## src/rtl/n_bit_serial_subtractor_if.sv

```systemverilog
// Handshake and operand/result bundle for n_bit_serial_subtractor.
// ovf exists only when OVERFLOW_FLAG_EN is defined.
interface n_bit_serial_subtractor_if #(
  parameter int N = 16
);
  logic         start;
  logic [N-1:0] a;
  logic [N-1:0] b;
  logic         bin;
  logic         busy;
  logic         done;
  logic [N-1:0] diff;
  logic         bout;
`ifdef OVERFLOW_FLAG_EN
  logic         ovf;
`endif

  modport master (
    output start, a, b, bin,
`ifdef OVERFLOW_FLAG_EN
    input  ovf,
`endif
    input  busy, done, diff, bout
  );

  modport slave (
    input  start, a, b, bin,
`ifdef OVERFLOW_FLAG_EN
    output ovf,
`endif
    output busy, done, diff, bout
  );
endinterface

```

## src/rtl/n_bit_serial_subtractor.sv

```systemverilog
// Bit-serial N-bit subtractor, diff = a - b - bin, LSB first, start/busy/done handshake.
// Optional macro OVERFLOW_FLAG_EN adds a signed-overflow flag (ovf) on the interface.
module n_bit_serial_subtractor #(
  parameter int N = 16
) (
  input logic                    clk,
  input logic                    rst_n,
  n_bit_serial_subtractor_if.slave bus
);

  localparam int CW = (N > 1) ? $clog2(N) : 1;

  typedef enum logic [1:0] {
    S_IDLE,
    S_RUN,
    S_DONE
  } state_t;

  state_t          r_state;
  state_t          w_state_nxt;
  logic [N-1:0]    r_a_sh;
  logic [N-1:0]    r_b_sh;
  logic [N-1:0]    r_diff;
  logic [CW-1:0]   r_cnt;
  logic            r_borrow;
  logic            r_bout;
  logic            w_accept;
  logic            w_last;
  logic            w_d;
  logic            w_borrow_nxt;
`ifdef OVERFLOW_FLAG_EN
  logic            r_ovf;
`endif

  always_comb begin
    w_accept     = 1'b0;
    w_last       = 1'b0;
    w_d          = 1'b0;
    w_borrow_nxt = 1'b0;
    w_accept     = bus.start && (r_state != S_RUN);
    w_last       = (r_cnt == CW'(N - 1));
    w_d          = r_a_sh[0] ^ r_b_sh[0] ^ r_borrow;
    w_borrow_nxt = (~r_a_sh[0] & r_b_sh[0]) | (~(r_a_sh[0] ^ r_b_sh[0]) & r_borrow);
  end

  always_ff @(posedge clk) begin
    if (!rst_n) begin
      r_state <= S_IDLE;
    end else begin
      r_state <= w_state_nxt;
    end
  end

  always_comb begin
    w_state_nxt = r_state;
    case (r_state)
      S_IDLE:  if (bus.start) w_state_nxt = S_RUN;
      S_RUN:   if (w_last) w_state_nxt = S_DONE;
      S_DONE:  w_state_nxt = bus.start ? S_RUN : S_IDLE;
      default: w_state_nxt = S_IDLE;
    endcase
  end

  always_ff @(posedge clk) begin
    if (!rst_n) begin
      r_a_sh   <= '0;
      r_b_sh   <= '0;
      r_diff   <= '0;
      r_cnt    <= '0;
      r_borrow <= 1'b0;
      r_bout   <= 1'b0;
`ifdef OVERFLOW_FLAG_EN
      r_ovf    <= 1'b0;
`endif
    end else if (w_accept) begin
      r_a_sh   <= bus.a;
      r_b_sh   <= bus.b;
      r_borrow <= bus.bin;
      r_cnt    <= '0;
    end else if (r_state == S_RUN) begin
      r_diff   <= {w_d, r_diff[N-1:1]};
      r_a_sh   <= {1'b0, r_a_sh[N-1:1]};
      r_b_sh   <= {1'b0, r_b_sh[N-1:1]};
      r_borrow <= w_borrow_nxt;
      r_cnt    <= r_cnt + CW'(1);
      if (w_last) begin
        r_bout <= w_borrow_nxt;
`ifdef OVERFLOW_FLAG_EN
        // On the MSB step r_borrow is the borrow into bit N-1.
        r_ovf  <= r_borrow ^ w_borrow_nxt;
`endif
      end
    end
  end

  always_comb begin
    bus.busy = (r_state == S_RUN);
    bus.done = (r_state == S_DONE);
    bus.diff = r_diff;
    bus.bout = r_bout;
`ifdef OVERFLOW_FLAG_EN
    bus.ovf  = r_ovf;
`endif
  end

endmodule

```

## src/flat_wrapper.sv

```systemverilog
// flat-port wrapper written by rule: the top's interface ports become plain ports
module n_bit_serial_subtractor_flat 
#(
  parameter int N = 16
)
  (clk, rst_n, bus_start, bus_a, bus_b, bus_bin, bus_busy, bus_done, bus_diff, bus_bout);
  n_bit_serial_subtractor_if #(.N(N)) bus_i ();
  input logic clk;
  input logic rst_n;
  input wire logic [$bits(bus_i.start)-1:0] bus_start;
  input wire logic [$bits(bus_i.a)-1:0] bus_a;
  input wire logic [$bits(bus_i.b)-1:0] bus_b;
  input wire logic [$bits(bus_i.bin)-1:0] bus_bin;
  output wire logic [$bits(bus_i.busy)-1:0] bus_busy;
  output wire logic [$bits(bus_i.done)-1:0] bus_done;
  output wire logic [$bits(bus_i.diff)-1:0] bus_diff;
  output wire logic [$bits(bus_i.bout)-1:0] bus_bout;
  assign bus_i.start = bus_start;
  assign bus_i.a = bus_a;
  assign bus_i.b = bus_b;
  assign bus_i.bin = bus_bin;
  assign bus_busy = bus_i.busy;
  assign bus_done = bus_i.done;
  assign bus_diff = bus_i.diff;
  assign bus_bout = bus_i.bout;
  n_bit_serial_subtractor #(.N(N)) u_core (.clk(clk), .rst_n(rst_n), .bus(bus_i));
endmodule
```

## config.mk

```make
export PLATFORM = ihp-sg13g2
export DESIGN_NAME = n_bit_serial_subtractor_flat
export DESIGN_NICKNAME = d
export VERILOG_FILES = /design/src/rtl/n_bit_serial_subtractor_if.sv /design/src/rtl/n_bit_serial_subtractor.sv /design/src/flat_wrapper.sv
export SDC_FILE = /design/constraint.sdc
export NUM_CORES = 1
export LEC_CHECK = 0
export BUFFER_PORTS_ARGS = -buffer_cell sg13g2_buf_2
export CAP_MARGIN = 20
export CORE_MARGIN = 30
export CORE_UTILIZATION = 55
export DETAILED_ROUTE_END_ITERATION = 8
export HOLD_SLACK_MARGIN = 0.12
export PLACE_DENSITY = 0.78
export RECOVER_POWER = 50
export SLEW_MARGIN = 10
export SYNTH_ARGS = -nofsm -noshare
export SYNTH_HDL_FRONTEND = slang
export SYNTH_SLANG_ARGS = --single-unit
```

## constraint.sdc

```tcl
create_clock -name clk -period 1.1 [get_ports clk]
set_clock_uncertainty 0.05 [all_clocks]
set_input_delay 0.055 -clock clk [delete_from_list [all_inputs] [get_ports clk]]
set_output_delay 0.055 -clock clk [all_outputs]
set_load 0.005 [all_outputs]
```

## ihp-sg13g2_excerpts/config.mk

```make
# Some lines of ihp-sg13g2/config.mk
# A value set with ?= is a default, which the design's own settings replace.
export DONT_USE_CELLS += \
sg13g2_lgcp_1 \
sg13g2_sighold \
sg13g2_slgcp_1 \
sg13g2_dfrbp_2
export CORE_MARGIN ?= 17.5
export PLACE_DENSITY ?= 0.65
export MIN_ROUTING_LAYER    ?= Metal2
export MAX_ROUTING_LAYER    ?= Metal5
```

## ihp-sg13g2_excerpts/tech.lef

```lef
# Some lines of ihp-sg13g2/lef/sg13g2_tech.lef
LAYER Metal2
  TYPE ROUTING ;
  DIRECTION VERTICAL ;
  PITCH 0.48 ;
  WIDTH 0.20 ;
END Metal2
LAYER Metal3
  TYPE ROUTING ;
  DIRECTION HORIZONTAL ;
  PITCH 0.42 ;
  WIDTH 0.20 ;
END Metal3
LAYER Metal4
  TYPE ROUTING ;
  DIRECTION VERTICAL ;
  PITCH 0.48 ;
  WIDTH 0.20 ;
END Metal4
LAYER Metal5
  TYPE ROUTING ;
  DIRECTION HORIZONTAL ;
  PITCH 0.42 ;
  WIDTH 0.20 ;
END Metal5
# Some lines of ihp-sg13g2/lef/sg13g2_stdcell.lef
SITE CoreSite
  CLASS CORE ;
  SIZE 0.48 BY 3.78 ;
END CoreSite
```

## ihp-sg13g2_excerpts/setRC.tcl

```tcl
# Some lines of ihp-sg13g2/setRC.tcl
# kohm/um and pF/um, for estimates until the routed wires are extracted.
set_layer_rc -layer Metal2 -resistance 2.53519E-03 -capacitance 1.69121E-04
set_layer_rc -layer Metal3 -resistance 1.54329E-03 -capacitance 1.82832E-04
set_layer_rc -layer Metal4 -resistance 6.31424E-04 -capacitance 1.66454E-04
set_layer_rc -layer Metal5 -resistance 6.84051E-04 -capacitance 8.57431E-05
set_wire_rc -signal -resistance 2.07259E-03 -capacitance 1.73072E-04
set_wire_rc -clock -resistance 2.48603E-03 -capacitance 1.44812E-04
```

## ihp-sg13g2_excerpts/cells.lib

```liberty
/* Excerpt of the cell library that the flow read, with its values unchanged. It holds, for a
   selection of cell families, the type with the most total area after synthesis of run 1. Some
   cells of the worst setup path after layout of run 1 are included. Some of that path's arcs have
   their delay table, with only the index points near the path's slews and loads. Further tables are
   examples, with their first few index points only. Everything else is left out. */
/* ihp-sg13g2/lib/sg13g2_stdcell_typ_1p20V_25C.lib */
library (sg13g2_stdcell_typ_1p20V_25C) {
  delay_model : table_lookup;
  capacitive_load_unit (1,pf);
  leakage_power_unit : "1pW";
  time_unit : "1ns";
  voltage_unit : "1V";
  nom_temperature : 25;
  nom_voltage : 1.2;
  operating_conditions (sg13g2_stdcell_typ_1p20V_25C) {
    process : 1;
    temperature : 25;
    voltage : 1.2;
  }
  lu_table_template (TIMING_DELAY_7x7ds1) {
    variable_1 : input_net_transition;
    variable_2 : total_output_net_capacitance;
  }
  power_lut_template (passive_POWER_7x1ds1) {
    variable_1 : input_transition_time;
  }
  cell (sg13g2_buf_1) {
    area : 7.2576;
    pin (X) {
      direction : "output";
      function : "A";
      max_capacitance : 0.3;
      timing () {
        related_pin : "A";
        timing_sense : positive_unate;
        timing_type : combinational;
        cell_rise (TIMING_DELAY_7x7ds1) {
          index_1 ("0.0186, 0.0966, 0.174, 0.3294");
          index_2 ("0.001, 0.0234, 0.039, 0.0648");
          values ( \
            "0.0497009, 0.115315, 0.158891, 0.230819", \
            "0.0829743, 0.149228, 0.192875, 0.26469", \
            "0.103788, 0.170779, 0.214343, 0.286279", \
            "0.132908, 0.202704, 0.246186, 0.317797" \
          );
        }
      }
    }
    pin (A) {
      direction : "input";
      capacitance : 0.00226339;
    }
  }
  cell (sg13g2_dfrbpq_1) {
    area : 48.9888;
    cell_leakage_power : 510.516;
    pin (Q) {
      direction : "output";
      function : "IQ";
      max_capacitance : 0.3;
      timing () {
        related_pin : "CLK";
        timing_sense : non_unate;
        timing_type : rising_edge;
        cell_fall (TIMING_DELAY_7x7ds1) {
          index_1 ("0.0186, 0.0966");
          index_2 ("0.001, 0.0234");
          values ( \
            "0.154285, 0.209118", \
            "0.191894, 0.246853" \
          );
        }
      }
    }
    pin (CLK) {
      direction : "input";
      capacitance : 0.00276968;
      internal_power () {
        rise_power (passive_POWER_7x1ds1) {
          index_1 ("0.0186, 0.0966, 0.174");
          values ( \
            "0.0110468, 0.0106605, 0.0106869" \
          );
        }
      }
    }
    pin (D) {
      direction : "input";
      capacitance : 0.00141962;
    }
    pin (RESET_B) {
      direction : "input";
      capacitance : 0.00508666;
    }
    ff (IQ,IQN) {
      clear : "RESET_B'";
      clocked_on : "CLK";
      next_state : "D";
    }
  }
  cell (sg13g2_inv_4) {
    area : 10.8864;
    pin (Y) {
      direction : "output";
      function : "!(A)";
      max_capacitance : 1.2;
      timing () {
        related_pin : "A";
        timing_sense : negative_unate;
        timing_type : combinational;
        cell_rise (TIMING_DELAY_7x7ds1) {
          index_1 ("0.0186, 0.0966, 0.174");
          index_2 ("0.001, 0.0936, 0.156");
          values ( \
            "0.01671, 0.0844096, 0.127816", \
            "0.031066, 0.126824, 0.17191", \
            "0.0379709, 0.16034, 0.210845" \
          );
        }
      }
    }
    pin (A) {
      direction : "input";
      capacitance : 0.0112211;
    }
  }
  cell (sg13g2_mux2_1) {
    area : 18.144;
    cell_leakage_power : 246.339;
    pin (X) {
      direction : "output";
      function : "(!S*A0)+(S*A1)";
      max_capacitance : 0.3;
    }
    pin (A0) {
      direction : "input";
      capacitance : 0.00278055;
    }
    pin (A1) {
      direction : "input";
      capacitance : 0.00288461;
    }
    pin (S) {
      direction : "input";
      capacitance : 0.00505031;
    }
  }
  cell (sg13g2_nand2b_2) {
    area : 14.5152;
    pin (Y) {
      direction : "output";
      function : "!(!A_N*B)";
      max_capacitance : 0.6;
      timing () {
        related_pin : "A_N";
        timing_sense : positive_unate;
        timing_type : combinational;
        cell_fall (TIMING_DELAY_7x7ds1) {
          index_1 ("0.0186, 0.0966, 0.174");
          index_2 ("0.001, 0.0468");
          values ( \
            "0.0842136, 0.188233", \
            "0.122387, 0.226631", \
            "0.148539, 0.254066" \
          );
        }
      }
    }
    pin (A_N) {
      direction : "input";
      capacitance : 0.00219968;
    }
    pin (B) {
      direction : "input";
      capacitance : 0.00561566;
    }
  }
  cell (sg13g2_nor2_1) {
    area : 7.2576;
    cell_leakage_power : 82.9235;
    pin (Y) {
      direction : "output";
      function : "!(A+B)";
      max_capacitance : 0.3;
      timing () {
        related_pin : "A";
        timing_sense : negative_unate;
        timing_type : combinational;
        cell_fall (TIMING_DELAY_7x7ds1) {
          index_1 ("0.0186, 0.0966");
          index_2 ("0.001, 0.0234");
          values ( \
            "0.025147, 0.0766595", \
            "0.0514367, 0.123247" \
          );
        }
      }
    }
    pin (A) {
      direction : "input";
      capacitance : 0.00304068;
    }
    pin (B) {
      direction : "input";
      capacitance : 0.00291906;
    }
  }
  cell (sg13g2_nor3_1) {
    area : 9.072;
    pin (Y) {
      direction : "output";
      function : "!(A+B+C)";
      max_capacitance : 0.3;
      timing () {
        related_pin : "C";
        timing_sense : negative_unate;
        timing_type : combinational;
        cell_rise (TIMING_DELAY_7x7ds1) {
          index_1 ("0.0186, 0.0966");
          index_2 ("0.001, 0.0234, 0.039");
          values ( \
            "0.05497, 0.255903, 0.392517", \
            "0.079928, 0.28532, 0.42247" \
          );
        }
      }
    }
    pin (A) {
      direction : "input";
      capacitance : 0.00301098;
    }
    pin (B) {
      direction : "input";
      capacitance : 0.00302226;
    }
    pin (C) {
      direction : "input";
      capacitance : 0.00289876;
    }
  }
}
```

# Cells and area after synthesis of run 1, for the excerpt's cell types
# lib_cell count area_um2
set synth_cell_usage {}
lappend synth_cell_usage {dfrbpq_1 56 2743.4}
lappend synth_cell_usage {mux2_1 32 580.6}
lappend synth_cell_usage {nor2_1 71 515.3}
lappend synth_cell_usage {nor3_1 31 281.2}
lappend synth_cell_usage {buf_1 13 94.3}
lappend synth_cell_usage {inv_4 1 10.9}
lappend synth_cell_usage {{other types (16)} 87 758.4}
lappend synth_cell_usage {total 291 4984.2}

# Worst setup path after layout of run 1, arc by arc
# With extracted wires. A load is pins plus wire; the timer also models wire resistance, so a delay can differ from the table's value at that load.
dict set report layout_launch {
  path_type {register to register}
  launch_clock_arrival_ns 0.2297
}
# lib_cell pins edges input_wire_delay_ns in_slew_ns load_cap_pF arc_delay_ns
set layout_arcs {}
lappend layout_arcs {dfrbpq_1 {CLK to Q} {rise to fall} 0.0000 0.0491 0.0075 0.1848}
lappend layout_arcs {nand2b_2 {A_N to Y} {fall to fall} 0.0001 0.0320 0.0190 0.1316}
lappend layout_arcs {inv_4 {A to Y} {fall to rise} 0.0002 0.0756 0.0298 0.0545}
lappend layout_arcs {buf_1 {A to X} {rise to rise} 0.0004 0.0458 0.0373 0.1657}
lappend layout_arcs {buf_1 {A to X} {rise to rise} 0.0006 0.1573 0.0144 0.1391}
lappend layout_arcs {nor2_1 {A to Y} {rise to fall} 0.0001 0.0689 0.0036 0.0497}
lappend layout_arcs {nor3_1 {C to Y} {fall to rise} 0.0000 0.0315 0.0045 0.0910}
dict set report layout_path_end {
  arrival_time_ns 1.0474
  required_ns 1.1471
  path_slack_ns 0.0997
}

==> results.toml, run 1 <==
[status]
status = "completed"

[logic_synthesis]
ys_seq_area_share_pct = 55.0
muxShareOfSynthArea_pct = 11.6
yosys-top-cells-area = "dfrbpq_1, mux2_1, nor2_1"
postSynthAreaPerCell_sq_um = 17.1
ys_seq_elements = 56
ys.warnings.count = 1
synthCells = 291
synth_xor_area_share_pct = 0.874
synth_compound_area_share_pct = 5.21
synth_comb_area_leader = "simple AND/OR/NAND/NOR gates"
netlist-cell-type-count = 22
syn_area_sq_um = 4980
synth_top_cell_by_area = "dfrbpq_1"
netlist.area_leader.share_pct = 55.0
synth-simple-area-share_pct = 23.0

[global_route]
grt_max_degree = 9
grt_pass1_wl_um = 15700
grt_pass1_vias = 2435
grt_overflow_total = 0
grt_usage_pct = 5.72
antenna_found_initial = 0

[route]
highest_layer = "Metal5"
via_count = 2308
avgRoutedWirePerCell_um = 21.5
via_per_inst = 5.06
antenna_left = 0
drcViolationCount = 0
metal3_length_um = 3800
wl_metal2_um = 5850
first_pass_iters = 4
wl_metal4_um = 135
drt-initial-drc-count = 146
routed_wl_um = 9800

[cts]
cts_max_path_buffers = 2
cts_buffers = 9
path_clk_slew_ps = 50
cts-root-buf = "buf_4"
cts_tree = "built"
cts_max_level = 3
cts.sinks = 56
clkLatencyLatePin_ps = 230

[finish]
syn2layout_area_growth_pct = 32.9
nNetsFinal = 494
drive_gt1_share_pct = 12.3
num_antenna_cells = 0
multi_input_area_sq_um = 2040
final_util_pct = 74.1
fillers = 413
design_area_sq_um = 6620
seq_area_sq_um = 2740

[sta]
period_needed_ps = 1000
period_share_pct = 90.9
setup_viol = 0
hold_viol = 0
max-slew-margin-rel_pct = 91.4
fmax_mhz = 1000
tightest_slew_ps = 216
holdWs_ps = 139
drv_fanout = 0
drv_slew = 0
rsz0062_at_grt = "false"

[power_and_ir_drop]
p_leak_nw = 183
ir_worst_vdd_v = 0.00580
power_density_nw_per_um2 = 623

[setup_path]
startpoint_type = "register"
cp-end-kind = "register"
critPathMaxFanout = 8
cp.required_ps = 1150
path_class = "register to register"
critPathArrivalTime_ps = 1050

[floorplan]
die-area_sq_um = 24100
ios = 55
initial_core_util_pct = 55.8
nWellTaps = 0
die_h_um = 155
rows = 25
die_w_um = 155
core_sq_um = 8940

[run]
maxCapViolCount = 0

[hold_path]
min_path_type = "input port to register"

[placement]
post_dp_cell_area_sq_um = 5950
dp_hpwl_um = 7650
routabilityCongestion = 0.521
port-buffer-count = 54
## layer usage
metal	GRT usage, %	vias up
Metal1	-	1281
Metal2	15.8	986
Metal3	7.99	37
Metal4	0	4
Metal5	0	-
## worst max-delay path, stage by stage, from the launching register on
cell and delay (ps):
dfrbpq_1 180, nand2b_2 130, inv_4 50, buf_1 170, buf_1 140, nor2_1 50, nor3_1 90
## state kept, by name (all words and copies together) (netlist names)
name	cells
u_core.r_state	2
u_core.r_cnt	4
u_core.bus.diff	16
u_core.r_a_sh	16
u_core.r_b_sh	16
u_core.bus.bout	1
u_core.r_borrow	1
## kinds of logic after synthesis
logic type / after synthesis
simple gates: 147
flops: 56
mux: 32
compound gates: 28
buf+inv: 24
xor+xnor: 3
other cells: 1
## per-stage QoR
stage,power [mW],setup WS [ps],instances,setup TNS (ps)
detailed placement,3.37,-3.73,411,-3.73
finish,4.12,99.7,456,0
CTS,4.14,68.1,456,0
global route,4.26,13.4,456,0
floorplan,3.24,247,346,0
global placement,3.36,126,411,0
## layout make-up
class / count / area share, %
repair buffers: 121 / 19.3
multi-input cells: 210 / 30.8
flip-flops and latches: 56 / 41.4
tie cells: 56 / 6.14
clock buffers: 9 / 1.97
inverters: 4 / 0.411
## report_power, final
part           switching [mW]  total (mW)  internal [mW]
Clock                   0.404       0.706          0.302
Sequential             0.0457        2.94           2.89
Combinational           0.224       0.482          0.258
Total                   0.674        4.12           3.45
## what timing repair did
action	in CTS	in global routing
setup endpoints to repair	1	2
endpoints found under the hold margin	38	0
hold buffers	34	0
setup buffers	2	0
gates resized for setup	0	1
cloned	0	0
## Yosys cell counts
| library cell | instances |
|---|---|
| and2_1 | 1 |
| a21oi_1 | 22 |
| o21ai_1 | 5 |
| nand2b_1 | 1 |
| a221oi_1 | 1 |
| buf_1 | 13 |
| nand3_1 | 1 |
| nor2b_1 | 5 |
| buf_4 | 3 |
| xor2_1 | 1 |
| inv_4 | 1 |
| nor3_1 | 31 |
| buf_2 | 4 |
| xnor2_1 | 2 |
| tiehi | 1 |
| and3_1 | 1 |
| inv_1 | 3 |
| mux2_1 | 32 |
| nand3b_1 | 1 |
| nor2_1 | 71 |
| dfrbpq_1 | 56 |
| nand2_1 | 35 |
## placed cells by master, fill, tap and decap left out, drive strengths merged
cell / synthesis / routed
buf: 20 / 96
nor2: 71 / 71
dfrbpq: 56 / 56
tiehi: 1 / 56
nand2: 35 / 35
dlygate4sd3: 0 / 34
mux2: 32 / 32
nor3: 31 / 31
a21oi: 22 / 22
nor2b: 5 / 5
o21ai: 5 / 5
inv: 4 / 4
xnor2: 2 / 2
nand2b: 1 / 1
and3: 1 / 1
xor2: 1 / 1
nand3b: 1 / 1
nand3: 1 / 1
a221oi: 1 / 1
and2: 1 / 1
## worst paths after layout
check / start / endpoint / slack (ps) / depth (start not counted)
setup reg to reg: u_core.r_state[1] / u_core.r_a_sh[6] / 100 / 6
setup / recovery: u_core.r_state[1] / u_core.r_a_sh[6] / 100 / 6
hold reg to reg: u_core.bus.diff[4] / u_core.bus.diff[3] / 260 / 2
hold / removal: bus_start / u_core.r_b_sh[0] / 140 / 4
Power figures use the tool's default switching activity.
==> inputs of run 2 (changes only) <==
--- a/config.mk
+++ b/config.mk
@@ -5,6 +5,7 @@
 export SDC_FILE = /design/constraint.sdc
 export NUM_CORES = 1
 export LEC_CHECK = 0
+export ABC_AREA = 1
 export BUFFER_PORTS_ARGS = -buffer_cell sg13g2_buf_2
 export CAP_MARGIN = 20
 export CORE_MARGIN = 30
==> run 2 against run 1 <==
  * Global-route usage is 0.072 points lower
  * Total power is 0.25% higher
  * Sequential power about the same
  * Sequential share of layout area decreased by 0.18 points
  * Count of clock-buffer cells in the layout unchanged
  * Core utilization grew 0.32 points
  * Non-clock buffer count down 4
  * Fmax is 1.8% lower
  * Die area fell by 0.23%
  * Register-to-register slack lost 20 ps
  * Sequential cell count is the same
  * Combinational power fell by 2%
  * Critical path type unchanged
  * Largest cell class unchanged
==> results.toml, run 2 <==
[global_route]
grt_pass1_wl_um = 15400
antenna_found_initial = 0
grt_usage_pct = 5.65
grt_overflow_total = 0
grt_max_degree = 9
grt_pass1_vias = 2498

[finish]
nNetsFinal = 533
final_util_pct = 74.5
num_antenna_cells = 0
layout_common_cells = "nand2_1, dfrbpq_1, tiehi, nor2b_1, buf_2"
drive_gt1_share_pct = 12.5
layout.cells.non_filler = 495
syn2layout_area_growth_pct = 34.0
layout_commonest_cell = "nand2_1"
design_area_sq_um = 6650

[route]
via_count = 2379
via_per_inst = 4.81
drcViolationCount = 0
antenna_left = 0
routed_wl_um = 9590
drt-initial-drc-count = 108
avgRoutedWirePerCell_um = 19.4
first_pass_iters = 4

[power_and_ir_drop]
power_mw = 4.13
p_leak_nw = 185
swShare_pct = 16.7
pwr-share-seq_pct = 71.2
clkPwrFrac_pct = 17.3
ir_worst_vdd_v = 0.00492
power_density_nw_per_um2 = 621
p_switching_mw = 0.691
internal_power_mw = 3.44
comb_power_share_pct = 11.5

[logic_synthesis]
ys_seq_area_share_pct = 55.2
synth.cells.most_frequent = "nand2_1, dfrbpq_1, nor2b_1"
ys.warnings.count = 1
synth_top_cell_by_area = "dfrbpq_1"
netlist-cell-type-count = 19
postSynthAreaPerCell_sq_um = 15.0
synthCells = 331
netlist.area_leader.share_pct = 55.2
ys_seq_elements = 56
yosysMostFrequentCell = "nand2_1"
yosys-top-cells-area = "dfrbpq_1, nand2_1, nor2b_1"
syn_area_sq_um = 4970
ys.flop_type = "dfrbpq_1"

[placement]
dp_hpwl_um = 7380
dp_slack_ps = 88.6
post_dp_cell_area_sq_um = 5960
dp.cells = 451
routabilityCongestion = 0.517
port-buffer-count = 54

[floorplan]
core_sq_um = 8940
nWellTaps = 0
ios = 55
die_h_um = 155
rows = 25
die_w_um = 155
initial_core_util_pct = 55.6
die-area_sq_um = 24000

[sta]
worst_slack_ps = 81.9
holdWs_ps = 252
setup_viol = 0
drv_slew = 0
hold_viol = 0
max-slew-margin-rel_pct = 93.1
period_share_pct = 92.6
drv_fanout = 0
period_needed_ps = 1020
fmax_mhz = 982
fin_setup_tns_ps = 0
tightest_slew_ps = 174

[cts]
clkLatencyLatePin_ps = 230
path_clk_slew_ps = 50
cts_setup_buffers = 0
cts_max_level = 3
cts-root-buf = "buf_4"
cts_tree = "built"
cts_max_path_buffers = 2
cts_buffers = 9
cts.sinks = 56

[hold_path]
hold_end = "u_core.bus.diff[2]"
min_path_type = "register to register"
min_from = "u_core.bus.diff[2]"
worstHoldPathCells = 2

[run]
maxCapViolCount = 0

[setup_path]
cp.required_ps = 1160
r2r_start = "u_core.r_state[0]"
r2r_slack_ps = 80
path_class = "register to register"
critPathArrivalTime_ps = 1080
reg2reg_depth = 7
cp-end-kind = "register"
critPathMaxFanout = 7
startpoint_type = "register"
regToRegEndpoint = "u_core.r_a_sh[5]"

[status]
status = "completed"
run 2: cell count changes in the layout (fill, tap and decap cells not counted), sizes merged, moves of 14 or more:
| cell | delta |
|---|---|
| mux2 | -32 |
| nor2 | -39 |
| nor3 | -28 |
| a21oi | +14 |
| nor2b | +45 |
| nand2 | +62 |
run 2: repair_timing:
item / in CTS / in global routing
hold buffers: 35 / 0
endpoints found under the setup margin: 0 / 15
resized for setup: 0 / 4
endpoints found under the hold margin: 44 / 0
run 2: kinds of logic (layout without fill, tap and decap cells):
kind of cell	Yosys count	in the layout	share of synthesized area, %
and+or+nand+nor	186	186	29.6
DFF	56	56	55.2
AOI/OAI and AO/OA	54	54	9.94
buffers and inverters	32	141	4.53
xor gates and xnor gates	2	2	0.585
other	1	56	0.146
run 2: power groups by stage:
stage                     combinational, mW  sequential (mW)  clock [mW]
after floorplan                       0.238             2.97           0
after global placement                0.391             2.98           0
after detailed placement              0.396             2.98           0
after CTS                             0.474             2.95       0.742
after global routing                  0.532             2.95       0.798
final                                 0.474             2.95       0.715
run 2: layout make-up:
class | count | area [sq um]
sequential | 56 | 2740
fill | 404 | 2280
multi-input combinational | 242 | 1990
timing repair buffer | 117 | 1300
tie | 56 | 406
clock buffer | 9 | 131
inverter | 15 | 81.6
run 2: how the worst max path moves through the flow:
| stage | startpoint | cells after the start | endpoint | slack (ps) |
|---|---|---|---|---|
| 2_1_floorplan | u_core.r_state[0] | 6 | u_core.r_cnt[0] | 220 |
| 3_3_place_gp | u_core.r_state[0] | 7 | u_core.r_b_sh[4] | 120 |
| 3_5_place_dp | u_core.r_state[1] | 7 | u_core.r_b_sh[6] | 90 |
| 4_1_cts | bus_start | 9 | u_core.r_b_sh[5] | 60 |
| 5_1_grt | u_core.r_state[0] | 7 | u_core.r_b_sh[5] | -0.7 |
| 6_report | u_core.r_state[0] | 7 | u_core.r_a_sh[5] | 80 |
run 2: routing by layer:
layer   track usage [%]  vias to the layer above  wire length, um
Metal5                0                        -                0
Metal4                0                        0               89
Metal3             8.38                       16             3950
Metal2             14.9                     1008             5550
Metal1                -                     1355                -
run 2: critical path, stage by stage (launching register included):
cell	delay, ps
dfrbpq_1	210
inv_1	60
nor2_2	130
nor2_2	100
buf_1	150
nand2_1	50
nor2b_1	110
nor2_1	40
==> inputs of run 3 (changes only) <==
--- a/config.mk
+++ b/config.mk
@@ -5,11 +5,12 @@
 export SDC_FILE = /design/constraint.sdc
 export NUM_CORES = 1
 export LEC_CHECK = 0
-export ABC_AREA = 1
 export BUFFER_PORTS_ARGS = -buffer_cell sg13g2_buf_2
 export CAP_MARGIN = 20
 export CORE_MARGIN = 30
 export CORE_UTILIZATION = 55
+export CTS_BUF_LIST = sg13g2_buf_16
+export CTS_CLUSTER_SIZE = 6
 export DETAILED_ROUTE_END_ITERATION = 8
 export HOLD_SLACK_MARGIN = 0.12
 export PLACE_DENSITY = 0.78
==> run 3 against run 2 <==
  * Non-clock buffer count down 23
  * Total power grew 24%
  * First-iteration DRC count up 44%
  * Cell count shrank 13%
  * Die area is 0.23% higher
  * Global-route usage fell by 0.052 points
  * Sequential share of layout area is 1.1 points higher
  * Largest cell class unchanged
==> results.toml, run 3 (synthesis results as in run 1) <==
[floorplan]
die-area_sq_um = 24100
ios = 55
core_sq_um = 8940
die_w_um = 155
nWellTaps = 0
initial_core_util_pct = 55.8
rows = 25
die_h_um = 155

[sta]
worst_slack_ps = 77.0
fmax_mhz = 977
drv_fanout = 0
holdWs_ps = 129
tightest_slew_ps = 212
drv_slew = 0
hold_viol = 0
setup_viol = 0
period_needed_ps = 1020
max-slew-margin-rel_pct = 91.6
period_share_pct = 93.0

[cts]
cts-root-buf = "buf_16"
cts_max_level = 3
cts_buffers = 9
clkLatencyLatePin_ps = 160
path_clk_slew_ps = 20
cts_tree = "built"
cts_max_path_buffers = 2
cts.sinks = 56

[finish]
layout.cells.non_filler = 429
final_util_pct = 72.5
num_antenna_cells = 0
syn2layout_area_growth_pct = 30.0
layout_common_cells = "nor2_1, dfrbpq_1, tiehi, buf_2, buf_1"
nNetsFinal = 467
drive_gt1_share_pct = 13.3
layout_commonest_cell = "nor2_1"

[route]
wl_metal4_um = 192
metal3_length_um = 3690
via_count = 2182
antenna_left = 0
first_pass_iters = 4
wl_metal2_um = 5650
routed_wl_um = 9540
drt-initial-drc-count = 156
drcViolationCount = 0
via_per_inst = 5.09
avgRoutedWirePerCell_um = 22.2

[global_route]
antenna_found_initial = 0
grt_pass1_vias = 2329
grt_pass1_wl_um = 15100
grt_usage_pct = 5.60
grt_overflow_total = 0
grt_max_degree = 9

[hold_path]
min_path_type = "input port to register"
worstHoldPathCells = 4

[setup_path]
cp.required_ps = 1070
reg2reg_depth = 6
critPathArrivalTime_ps = 990
r2r_slack_ps = 90
startpoint_type = "input port"
cp-end-kind = "register"
path_class = "input port to register"
critPathMaxFanout = 8

[placement]
port-buffer-count = 54
dp.cells = 411
dp_slack_ps = -3.73
routabilityCongestion = 0.521
dp_hpwl_um = 7650

[power_and_ir_drop]
power_density_nw_per_um2 = 790
ir_worst_vdd_v = 0.00748
p_leak_nw = 192

[run]
maxCapViolCount = 0

[status]
status = "completed"
-- run 3: stage by stage --
stage	total power [mW]	cell area, sq um	TNS (ps)
3_3_place_gp	3.36	5950	0
6_report	5.12	6480	0
5_1_grt	5.27	6480	-0.408
2_1_floorplan	3.24	5380	0
3_5_place_dp	3.37	5950	-3.73
4_1_cts	5.14	6470	0
-- run 3: critical path, cell delays in order --
cell	delay (ps)
dlygate4sd3_1	350
buf_2	120
inv_2	90
buf_4	120
buf_1	120
nor3_1	140
-- run 3: path summary, 6_finish.rpt --
path,end,startpoint
worst min register to register,u_core.bus.diff[6],u_core.bus.diff[7]
worst max register to register,u_core.r_b_sh[2],u_core.r_state[1]
worst max-delay path,u_core.r_b_sh[2],rst_n
worst min-delay path,u_core.r_b_sh[14],bus_b[14]
-- run 3: metal layers --
layer / GRT usage [%] / vias to the layer above / part of all wire (%)
Metal5: 0 / - / 0
Metal4: 0 / 0 / 2.0
Metal3: 7.97 / 32 / 39
Metal2: 15.2 / 922 / 59
Metal1: - / 1228 / -
-- run 3: power breakdown --
group          switching (mW)  internal, mW
clock                   0.556          1.19
combinational           0.215         0.209
sequential             0.0450          2.91
-- run 3: timing repair --
item	4_1_cts	5_1_grt
resized for setup	0	2
setup buffers	0	0
hold buffers	7	2
hold endpoints to repair	10	2
endpoints found under the setup margin	0	30
-- run 3: area by class of cell --
type                            instances  area (sq um)
Sequential cell                        56          2740
Fill cell                             423          2450
Multi-Input combinational cell        210          2040
Timing Repair Buffer                   94           856
Clock buffer                            9           408
Tie cell                               56           406
Inverter                                4          29.0
